File: config.mk
export PLATFORM = ihp-sg13g2
export DESIGN_NAME = board_scan
export DESIGN_NICKNAME = d
export VERILOG_FILES = /design/src/rtl/asicle_pkg.sv /design/src/rtl/board_scan_sync_delay.sv /design/src/rtl/board_scan.sv
export SDC_FILE = /design/constraint.sdc
export NUM_CORES = 1
export LEC_CHECK = 0
export ABC_CLOCK_PERIOD_IN_PS = 1670
export BUFFER_PORTS_ARGS = -buffer_cell sg13g2_buf_1
export CELL_PAD_IN_SITES_DETAIL_PLACEMENT = 0
export CELL_PAD_IN_SITES_GLOBAL_PLACEMENT = 2
export CORE_AREA = 22 22 301 304
export CTS_CLUSTER_SIZE = 8
export DETAILED_ROUTE_END_ITERATION = 16
export DIE_AREA = 0 0 323 326
export HOLD_SLACK_MARGIN = 0.12
export PLACE_DENSITY = 0.81
export SYNTH_ARGS = -nofsm -noshare
export SYNTH_HDL_FRONTEND = slang
export SYNTH_SLANG_ARGS = --single-unit
File: constraint.sdc
create_clock -name clk -period 1.67 [get_ports clk]
set_input_delay 0.2505 -clock clk [delete_from_list [all_inputs] [get_ports clk]]
set_output_delay 0.2505 -clock clk [all_outputs]
set_load 0.02 [all_outputs]
File: src/rtl/asicle_pkg.sv
// Shared constants and types for the tile renderer front end: board geometry,
// style codes, and the board entry layout.
package asicle_pkg;

    localparam int TILE    = 76;
    localparam int COLS    = 5;
    localparam int ROWS    = 6;
    localparam int BOARD_N = COLS * ROWS;
    localparam int ADDR_W  = 5;

    localparam logic [4:0] LETTER_BLANK = 5'd31;

    typedef enum logic [2:0] {
        STYLE_WRONG     = 3'd0,
        STYLE_ABSENT    = 3'd1,
        STYLE_MISPLACED = 3'd2,
        STYLE_CORRECT   = 3'd3,
        STYLE_EMPTY     = 3'd4,
        STYLE_ACTIVE    = 3'd5
    } style_e;

    typedef enum logic {
        ST_CLEAR = 1'b0,
        ST_RUN   = 1'b1
    } scan_state_e;

    typedef struct packed {
        style_e     style;
        logic [4:0] letter;
    } tile_t;

endpackage

File: src/rtl/board_scan_sync_delay.sv
// Fixed-depth shift register that realigns raw VGA timing with the renderer's
// colour pipeline. Clears to zero on reset.
module sync_delay #(
    parameter int DEPTH = 6,
    parameter int WIDTH = 3
) (
    input  logic             clk,
    input  logic             rst,
    input  logic [WIDTH-1:0] i_data,
    output logic [WIDTH-1:0] o_data
);

    logic [WIDTH-1:0] r_pipe [DEPTH];

    always_ff @(posedge clk) begin
        if (rst) begin
            for (int i = 0; i < DEPTH; i++) r_pipe[i] <= '0;
        end else begin
            r_pipe[0] <= i_data;
            for (int i = 1; i < DEPTH; i++) r_pipe[i] <= r_pipe[i-1];
        end
    end

    assign o_data = r_pipe[DEPTH-1];

endmodule

File: src/rtl/board_scan.sv
// Raster-to-tile front end: tile-local coordinates, board lookup, timing delay.
// Optional blinking cursor tile enabled by defining BOARD_SCAN_CURSOR_EN.
module board_scan
    import asicle_pkg::*;
#(
    parameter int ORIGIN_X   = 130,
    parameter int ORIGIN_Y   = 12,
    parameter int SYNC_DELAY = 6
) (
    input  logic       clk,
    input  logic       rst,
    input  logic       pix_en,
    input  logic [9:0] hpos,
    input  logic [9:0] vpos,
    input  logic       hsync_in,
    input  logic       vsync_in,
    input  logic       de_in,
    input  logic       we,
    input  logic [4:0] waddr,
    input  logic [2:0] wstyle,
    input  logic [4:0] wletter,
`ifdef BOARD_SCAN_CURSOR_EN
    input  logic [4:0] cursor_addr,
    input  logic       cursor_on,
`endif
    output logic       busy,
    output logic [6:0] x,
    output logic [6:0] y,
    output logic [2:0] style,
    output logic [4:0] letter,
    output logic       hsync_out,
    output logic       vsync_out,
    output logic       de_out
);

    localparam logic [9:0] LP_OX        = 10'(ORIGIN_X);
    localparam logic [9:0] LP_OY        = 10'(ORIGIN_Y);
    localparam logic [6:0] LP_TILE_LAST = 7'(TILE - 1);
    localparam logic [2:0] LP_COLS      = 3'(COLS);
    localparam logic [2:0] LP_ROWS      = 3'(ROWS);
    localparam logic [4:0] LP_NENT      = 5'(BOARD_N);
    localparam logic [4:0] LP_LAST_ENT  = 5'(BOARD_N - 1);

    scan_state_e r_state, w_state_nxt;
    logic [4:0]  r_clr_idx, w_clr_idx_nxt;
    logic        w_wr_en;
    logic [4:0]  w_wr_addr;
    tile_t       w_wr_data;
    tile_t       r_board [BOARD_N];

    always_ff @(posedge clk) begin
        if (rst) begin
            r_state   <= ST_CLEAR;
            r_clr_idx <= '0;
        end else begin
            r_state   <= w_state_nxt;
            r_clr_idx <= w_clr_idx_nxt;
        end
    end

    // CLEAR owns the write port; external writes only land in RUN.
    always_comb begin
        w_state_nxt   = r_state;
        w_clr_idx_nxt = r_clr_idx;
        w_wr_en       = 1'b0;
        w_wr_addr     = waddr;
        w_wr_data     = '{style: style_e'(wstyle), letter: wletter};
        case (r_state)
            ST_CLEAR: begin
                w_wr_en       = 1'b1;
                w_wr_addr     = r_clr_idx;
                w_wr_data     = '{style: STYLE_ABSENT, letter: LETTER_BLANK};
                w_clr_idx_nxt = r_clr_idx + 5'd1;
                if (r_clr_idx == LP_LAST_ENT) begin
                    w_state_nxt   = ST_RUN;
                    w_clr_idx_nxt = '0;
                end
            end
            ST_RUN:  w_wr_en = we && (waddr < LP_NENT);
            default: w_state_nxt = ST_CLEAR;
        endcase
    end

    assign busy = (r_state == ST_CLEAR);

    always_ff @(posedge clk) begin
        if (w_wr_en) r_board[w_wr_addr] <= w_wr_data;
    end

    logic [6:0] r_lx, r_ly, w_lx_nxt, w_ly_nxt;
    logic [2:0] r_col, r_row, w_col_nxt, w_row_nxt;
    logic       w_inside;
    logic [4:0] w_raddr;
    logic       w_cur_hit;

    // Next counter values are the coordinates of the pixel being sampled now.
    always_comb begin
        w_lx_nxt  = r_lx;
        w_col_nxt = r_col;
        if (hpos == LP_OX) begin
            w_lx_nxt  = '0;
            w_col_nxt = '0;
        end else if (r_lx == LP_TILE_LAST) begin
            w_lx_nxt  = '0;
            w_col_nxt = (r_col == LP_COLS) ? r_col : r_col + 3'd1;
        end else begin
            w_lx_nxt  = r_lx + 7'd1;
        end

        w_ly_nxt  = r_ly;
        w_row_nxt = r_row;
        if (hpos == 10'd0) begin
            if (vpos == LP_OY) begin
                w_ly_nxt  = '0;
                w_row_nxt = '0;
            end else if (r_ly == LP_TILE_LAST) begin
                w_ly_nxt  = '0;
                w_row_nxt = (r_row == LP_ROWS) ? r_row : r_row + 3'd1;
            end else begin
                w_ly_nxt  = r_ly + 7'd1;
            end
        end
    end

    assign w_inside = (hpos >= LP_OX) && (w_col_nxt < LP_COLS) &&
                      (vpos >= LP_OY) && (w_row_nxt < LP_ROWS);
    assign w_raddr  = 5'(w_row_nxt) * 5'(COLS) + 5'(w_col_nxt);

    always_ff @(posedge clk) begin
        if (rst) begin
            r_lx  <= '0;
            r_col <= '0;
            r_ly  <= '0;
            r_row <= '0;
        end else if (pix_en) begin
            r_lx  <= w_lx_nxt;
            r_col <= w_col_nxt;
            r_ly  <= w_ly_nxt;
            r_row <= w_row_nxt;
        end
    end

`ifdef BOARD_SCAN_CURSOR_EN
    logic [4:0] r_frame;

    always_ff @(posedge clk) begin
        if (rst)
            r_frame <= '0;
        else if (pix_en && hpos == 10'd0 && vpos == 10'd0)
            r_frame <= r_frame + 5'd1;
    end

    assign w_cur_hit = cursor_on && r_frame[4] && (w_raddr == cursor_addr);
`else
    assign w_cur_hit = 1'b0;
`endif

    // Stage p0: geometry and board address captured on the pixel strobe
    logic       r_vld_p0;
    logic       r_inside_p0, r_cur_p0;
    logic [6:0] r_lx_p0, r_ly_p0;
    logic [4:0] r_addr_p0;

    always_ff @(posedge clk) begin
        if (rst) r_vld_p0 <= 1'b0;
        else     r_vld_p0 <= pix_en;
    end

    always_ff @(posedge clk) begin
        if (pix_en) begin
            r_inside_p0 <= w_inside;
            r_cur_p0    <= w_cur_hit;
            r_lx_p0     <= w_lx_nxt;
            r_ly_p0     <= w_ly_nxt;
            r_addr_p0   <= w_inside ? w_raddr : '0;
        end
    end

    // Stage p1: registered board read merged into the output register
    tile_t      w_rd;
    logic [6:0] r_x_p1, r_y_p1;
    style_e     r_style_p1;
    logic [4:0] r_letter_p1;

    assign w_rd = r_board[r_addr_p0];

    always_ff @(posedge clk) begin
        if (rst) begin
            r_x_p1      <= '0;
            r_y_p1      <= '0;
            r_style_p1  <= STYLE_EMPTY;
            r_letter_p1 <= LETTER_BLANK;
        end else if (r_vld_p0) begin
            if (r_inside_p0) begin
                r_x_p1      <= r_lx_p0;
                r_y_p1      <= r_ly_p0;
                r_style_p1  <= r_cur_p0 ? STYLE_ACTIVE : w_rd.style;
                r_letter_p1 <= w_rd.letter;
            end else begin
                r_x_p1      <= '0;
                r_y_p1      <= '0;
                r_style_p1  <= STYLE_EMPTY;
                r_letter_p1 <= LETTER_BLANK;
            end
        end
    end

    assign x      = r_x_p1;
    assign y      = r_y_p1;
    assign style  = r_style_p1;
    assign letter = r_letter_p1;

    logic [2:0] w_sync_dly;

    sync_delay #(
        .DEPTH (SYNC_DELAY),
        .WIDTH (3)
    ) u_sync_delay (
        .clk    (clk),
        .rst    (rst),
        .i_data ({hsync_in, vsync_in, de_in}),
        .o_data (w_sync_dly)
    );

    assign {hsync_out, vsync_out, de_out} = w_sync_dly;

endmodule

==> results.sh, run 1 <==
export IMPL_status="finished, final reports clean"
export IMPL_num_io_pins=66
export IMPL_fill_cells=4519
export IMPL_die_h_um=326
export IMPL_cp_arrival_ns=1.74
export IMPL_post_dp_hpwl_um=41600
export IMPL_worstPathMaxFanout=3
export IMPL_wl_metal2_um=29000
export IMPL_route_metal3_wl_um=23900
export IMPL_clock_latency_ns=0.27
export IMPL_irDropWorstVdd_uv=6940
export IMPL_rows=74
export IMPL_drtIter0Drc=487
export IMPL_placed_cells=1959
export IMPL_power_frac_seq_pct=57.6
export IMPL_grt_max_degree=9
export IMPL_p_int_uw=16900
export IMPL_synth_area_sq_um=28400
export IMPL_swShare_pct=15.8
export IMPL_layout_drive_gt1_share_pct=8.62
export IMPL_die_width_um=323
export IMPL_netlist_instances=1453
export IMPL_drcViolationCount=0
export IMPL_crit_path_start_kind="flop"
export IMPL_antenna_cells=0
export IMPL_clock_skew_ns=0.00797
export IMPL_hold_class="input pin to flop"
export IMPL_post_route_cell_area_sq_um=35500
export IMPL_slew_headroom_pct=86.7
export IMPL_area_delta_synth_final_pct=25.0
export IMPL_vias=11500
export IMPL_drv_fanout=0
export IMPL_p_per_area_nw_per_um2=566
export IMPL_rsz0062_at_grt="true"
export IMPL_die_area_sq_um=105000
export IMPL_grt_first_pass_wirelength_um=82000
export IMPL_synth_area_per_cell_sq_um=19.6
export IMPL_fmax_ghz=0.623
export IMPL_antenna_found_initial=0
export IMPL_maxCapViolations=0
export IMPL_core_area_sq_um=78000
export IMPL_ys_ff_latch=332
export IMPL_taps=0
export IMPL_cts_tree="done"
export IMPL_utilization_pct=45.6
export IMPL_synth_warnings=2
export IMPL_worst_pin_slew_ns=0.334
export IMPL_p_sw_uw=3170
export IMPL_start_util_pct=36.4
export IMPL_port_buffers=65
export IMPL_endpoint_kind="flop"
export IMPL_fin_cells=2030
export IMPL_final_antenna_net_count=0
export IMPL_finalSetupViolCount=0
export IMPL_wl_metal4_um=685
export IMPL_grtUsageTotal_pct=6.60
export IMPL_crit_type="flop to flop"
export IMPL_timing_final_crit_share_pct=96.1
export IMPL_firstDrtPassIters=4
export IMPL_fin_crit_ns=1.60
export IMPL_gp_congestion=0.477
export IMPL_drt_wl_total_um=53600
export IMPL_wire_per_inst_um=26.4
export IMPL_grt_overflow=0
export IMPL_p_comb_share_pct=5.7
export IMPL_h_tree_depth=3
export IMPL_grt_pass1_vias=12000
export IMPL_nets=2065
export IMPL_dpl_cell_area_sq_um=32700
export IMPL_avgViaCountPerCell=5.67
export IMPL_path_clk_slew_ns=0.03
export IMPL_ys_flop_type="dfrbpq_1"
export IMPL_power_leakage_uw=2.87
export IMPL_hold_viol=0
export IMPL_cts_root_buffer="buf_16"
export IMPL_cts_sinks=332
export IMPL_seq_area_frac_synth_pct=57.2
export IMPL_critPathRequiredTime_ns=1.81
export IMPL_drv_slew=0
export IMPL_cts_inserted_buffers=51
export IMPL_clkPwrFrac_pct=36.7
export IMPL_yosysUniqueCellTypes=33
export IMPL_cts_max_path_buffers=3
## layout make-up
cell class,instances,area (sq um),share of cell area [%]
clock buffer,57,2590,7.27
inverter,24,131,0.368
timing repair buffer,332,3090,8.68
multi-input combinational,952,11100,31.1
tie,332,2410,6.78
clock inverter,1,10.9,0.0306
sequential,332,16300,45.8
## through the flow
step | TNS, ns | total power [uW] | hold slack, ns | setup slack, ns
CTS | 0 | 20200 | 0.162 | 0.000760
global placement | -0.680 | 12800 | 0.249 | -0.103
detailed placement | -1.18 | 12800 | 0.253 | -0.185
finish | 0 | 20100 | 0.211 | 0.0656
global route | -0.758 | 20700 | 0.170 | -0.0863
floorplan | -0.116 | 12400 | 0.246 | -0.0425
## sequential cells by signal (all words and copies together) (netlist names), 5 cells and up, named ones only
| name | count |
|---|---|
| r_lx | 7 |
| r_ly | 7 |
| u_sync_delay.r_pipe | 18 |
| r_addr_p0 | 5 |
| y | 7 |
| x | 7 |
| r_lx_p0 | 7 |
| r_clr_idx | 5 |
| letter | 5 |
| r_board | 240 |
| r_ly_p0 | 7 |
## per-layer routing
metal	vias to the layer above	GRT usage, %	part of all wire, %
Metal3	123	10.8	45
Metal1	6175	-	-
Metal4	0	0.0363	1.3
Metal2	5214	16.0	54
Metal5	-	0	0
## cell usage after synthesis, types with 16 or more instances
library cell | count | share of area, %
dfrbpq_1 | 332 | 57
nand2_1 | 192 | 4.9
o21ai_1 | 177 | 5.6
buf_1 | 136 | 3.5
nor2_1 | 125 | 3.2
a21oi_1 | 102 | 3.3
mux2_1 | 74 | 4.7
mux4_1 | 66 | 8.8
nor2b_1 | 46 | 1.5
a22oi_1 | 28 | 1.1
inv_1 | 24 | 0.46
nand2b_1 | 19 | 0.61
nand3_1 | 17 | 0.54
and2_1 | 16 | 0.51
nor3_1 | 16 | 0.51
## power groups by stage
stage | Clock [uW] | Sequential, uW | Combinational [uW]
CTS | 7490 | 11600 | 1140
global route | 7780 | 11600 | 1270
global placement | 0 | 11700 | 1110
finish | 7380 | 11600 | 1140
floorplan | 0 | 11600 | 803
detailed placement | 0 | 11700 | 1130
## cells in the final DEF (no fill, tap or decap), types with 3 or more instances in the layout
cell type / n
a21oi_1: 100
or2_1: 12
dlygate4sd3_1: 3
and3_1: 3
nor2b_1: 44
buf_1: 233
dfrbpq_1: 330
nand2_1: 188
a22oi_1: 28
and4_1: 3
mux2_1: 74
nand3_1: 17
o21ai_1: 177
a221oi_1: 7
tiehi: 332
and2_1: 16
inv_1: 24
or4_1: 4
xor2_1: 5
nand2b_1: 18
nand2_2: 6
nor2_1: 124
mux4_1: 66
nand4_1: 5
a21o_1: 7
buf_8: 22
nand3b_1: 4
buf_4: 22
xnor2_1: 9
buf_16: 58
buf_2: 51
nor4_2: 4
nor3_1: 14
or3_1: 6
## worst paths after layout
path / startpoint / slack (ns) / end / cells past startpoint
max: r_ly[2] / 0.07 / r_addr_p0[3] / 10
min: rst / 0.21 / x[3] / 2
max reg2reg: r_ly[2] / 0.07 / r_addr_p0[3] / 10
min reg2reg: u_sync_delay.r_pipe[0][13] / 0.26 / u_sync_delay.r_pipe[0][16] / 1
## cells by family after synthesis
group / count (synthesis) / synth area share, %
buffers and inverters: 168 / 4.21
other: 1 / 0.0255
flip-flops: 332 / 57.2
AND/OR/NAND/NOR: 477 / 13.6
multiplexers: 140 / 13.6
XOR/XNOR: 14 / 0.715
AO/OA/AOI/OAI: 321 / 10.6
## critical path, cell delays in order, from the launching register on
cell	delay (ns)
dfrbpq_1	0.18
nand3b_1	0.13
buf_2	0.11
buf_1	0.08
nor4_2	0.19
a21o_1	0.18
a21o_1	0.08
a21oi_1	0.10
nor4_2	0.16
xnor2_1	0.15
o21ai_1	0.11
## repair_timing
action	4_1_cts	5_1_grt
pin swaps	1	13
setup buffers	0	10
gates resized for setup	3	20
hold buffers	3	0
setup endpoints to repair	2	108
endpoints found under the hold margin	3	0
Note: power is estimated with default switching activity, not from simulation.
==> inputs of run 2 (changes only) <==
CAP_MARGIN = 20   (was default)
CORE_AREA = 22 22 293 296   (was 22 22 301 304)
DIE_AREA = 0 0 315 318   (was 0 0 323 326)
PLACE_DENSITY = 0.74   (was 0.81)
==> run 2 against run 1 <==
Largest cell class unchanged. Routed wire length rose by 0.40%. Critical path type unchanged. Global-route usage rose by 0.43 points. Register-to-register slack got worse by 0.03 ns.
==> results.sh, run 2 (synthesis gave the netlist of run 1 again) <==
export IMPL_hold_viol=0
export IMPL_firstDrtPassIters=4
export IMPL_top_register="r_board"
export IMPL_die_h_um=318
export IMPL_cp_arrival_ns=1.84
export IMPL_drtIter0Drc=377
export IMPL_largest_reg_flops=240
export IMPL_wire_per_inst_um=26.4
export IMPL_tns_ns=0
export IMPL_p_per_area_nw_per_um2=554
export IMPL_wl_metal2_um=29400
export IMPL_cts_max_path_buffers=3
export IMPL_layout_commonest_cell="tiehi"
export IMPL_drv_fanout=0
export IMPL_rsz0062_at_grt="true"
export IMPL_start_util_pct=38.6
export IMPL_die_width_um=315
export IMPL_die_area_sq_um=100000
export IMPL_status="finished, final reports clean"
export IMPL_taps=0
export IMPL_worst_r2r_cell_count=10
export IMPL_maxCapViolations=0
export IMPL_fmax_ghz=0.612
export IMPL_drcViolationCount=0
export IMPL_worstPathMaxFanout=4
export IMPL_grt_max_degree=9
export IMPL_layout_drive_gt1_share_pct=9.07
export IMPL_clock_latency_ns=0.34
export IMPL_grt_first_pass_wirelength_um=82800
export IMPL_fin_crit_ns=1.63
export IMPL_grt_pass1_vias=11900
export IMPL_grtUsageTotal_pct=7.02
export IMPL_critPathRequiredTime_ns=1.88
export IMPL_drt_wl_total_um=53800
export IMPL_route_metal3_wl_um=23900
export IMPL_cts_tree="done"
export IMPL_wl_metal4_um=456
export IMPL_core_area_sq_um=73700
export IMPL_final_antenna_net_count=0
export IMPL_crit_type="flop to flop"
export IMPL_cts_inserted_buffers=51
export IMPL_port_buffers=65
export IMPL_rows=72
export IMPL_worst_pin_slew_ns=0.393
export IMPL_num_io_pins=66
export IMPL_drv_slew=0
export IMPL_cts_sinks=332
export IMPL_timing_final_crit_share_pct=97.8
export IMPL_gp_congestion=0.484
export IMPL_nets=2075
export IMPL_power_leakage_uw=2.59
export IMPL_h_tree_depth=3
export IMPL_cts_root_buffer="buf_8"
export IMPL_final_cell_mix="tiehi (332), dfrbpq_1 (330), buf_1 (244)"
export IMPL_path_clk_slew_ns=0.03
export IMPL_vias=11300
export IMPL_finalSetupViolCount=0
export IMPL_irDropWorstVdd_uv=10700
export IMPL_grt_overflow=0
export IMPL_clock_skew_ns=0.0123
export IMPL_reg_top3="r_board (240), u_sync_delay.r_pipe (18)"
export IMPL_crit_path_start_kind="flop"
export IMPL_min_path_cells=4
export IMPL_utilization_pct=48.1
export IMPL_avgViaCountPerCell=5.53
export IMPL_antenna_found_initial=0
export IMPL_area_delta_synth_final_pct=24.8
export IMPL_hold_class="input pin to flop"
export IMPL_endpoint_kind="flop"
export IMPL_post_dp_hpwl_um=41800
export IMPL_antenna_cells=0
export IMPL_slew_headroom_pct=84.3
run 2: cell types whose count changed in the layout (fill, tap and decap cells not counted), moves of 3 or more:
| cell | change |
|---|---|
| a21oi_1 | -7 |
| a21oi_2 | +7 |
| buf_1 | +11 |
| buf_16 | -10 |
| buf_2 | -3 |
| buf_8 | +12 |
| nand2_1 | -4 |
| nand2_2 | +4 |
run 2: metal layers:
layer	vias up	share of wire (%)	GRT usage [%]
Metal5	-	0	0
Metal2	4993	55	17.1
Metal3	75	44	11.5
Metal4	0	0.85	0
Metal1	6207	-	-
run 2: stage by stage:
step / total power, uW / hold WS [ns] / std cells / cell area [sq um] / setup WS, ns
2_1_floorplan: 12400 / 0.246 / 1784 / 30800 / -0.0425
3_5_place_dp: 12800 / 0.252 / 1966 / 32800 / -0.190
6_report: 19700 / 0.243 / 2040 / 35500 / 0.0366
5_1_grt: 20200 / 0.214 / 2040 / 35500 / -0.0865
3_3_place_gp: 12800 / 0.249 / 1966 / 32800 / -0.121
4_1_cts: 19800 / 0.219 / 2029 / 35200 / -0.00828
run 2: layout make-up:
cell class | count | area [sq um]
fill | 4192 | 38200
tie | 332 | 2410
multi-input combinational | 952 | 11100
clock inverter | 1 | 10.9
inverter | 24 | 131
sequential | 332 | 16300
clock buffer | 57 | 2390
timing repair buffer | 342 | 3170
run 2: power breakdown:
part	total [uW]	internal [uW]	switching (uW)
Clock	6930	4550	2380
Sequential	11600	11400	178
Combinational	1150	570	578
run 2: timing repair:
item | CTS | global route
hold endpoints to repair | 4 | 0
pin swaps | 1 | 12
hold buffers | 4 | 0
gates resized for setup | 2 | 38
setup buffers | 1 | 11
endpoints found under the setup margin | 4 | 50
run 2: worst paths after layout:
path / end / startpoint / slack, ns
worst max-delay path: r_addr_p0[4] / r_lx[2] / 0.04
worst min-delay path: r_board[0][3] / wletter[3] / 0.24
worst max register to register: r_addr_p0[4] / r_lx[2] / 0.04
worst min register to register: u_sync_delay.r_pipe[0][13] / u_sync_delay.r_pipe[0][10] / 0.25
run 2: worst max-delay path, stage by stage (launching register included):
cell,delay (ns)
dfrbpq_1,0.20
nand3b_1,0.22
nor4_2,0.13
buf_2,0.12
mux2_2,0.19
nand2_1,0.05
nand2_1,0.07
a221oi_1,0.19
a221oi_1,0.16
buf_1,0.10
o21ai_1,0.07
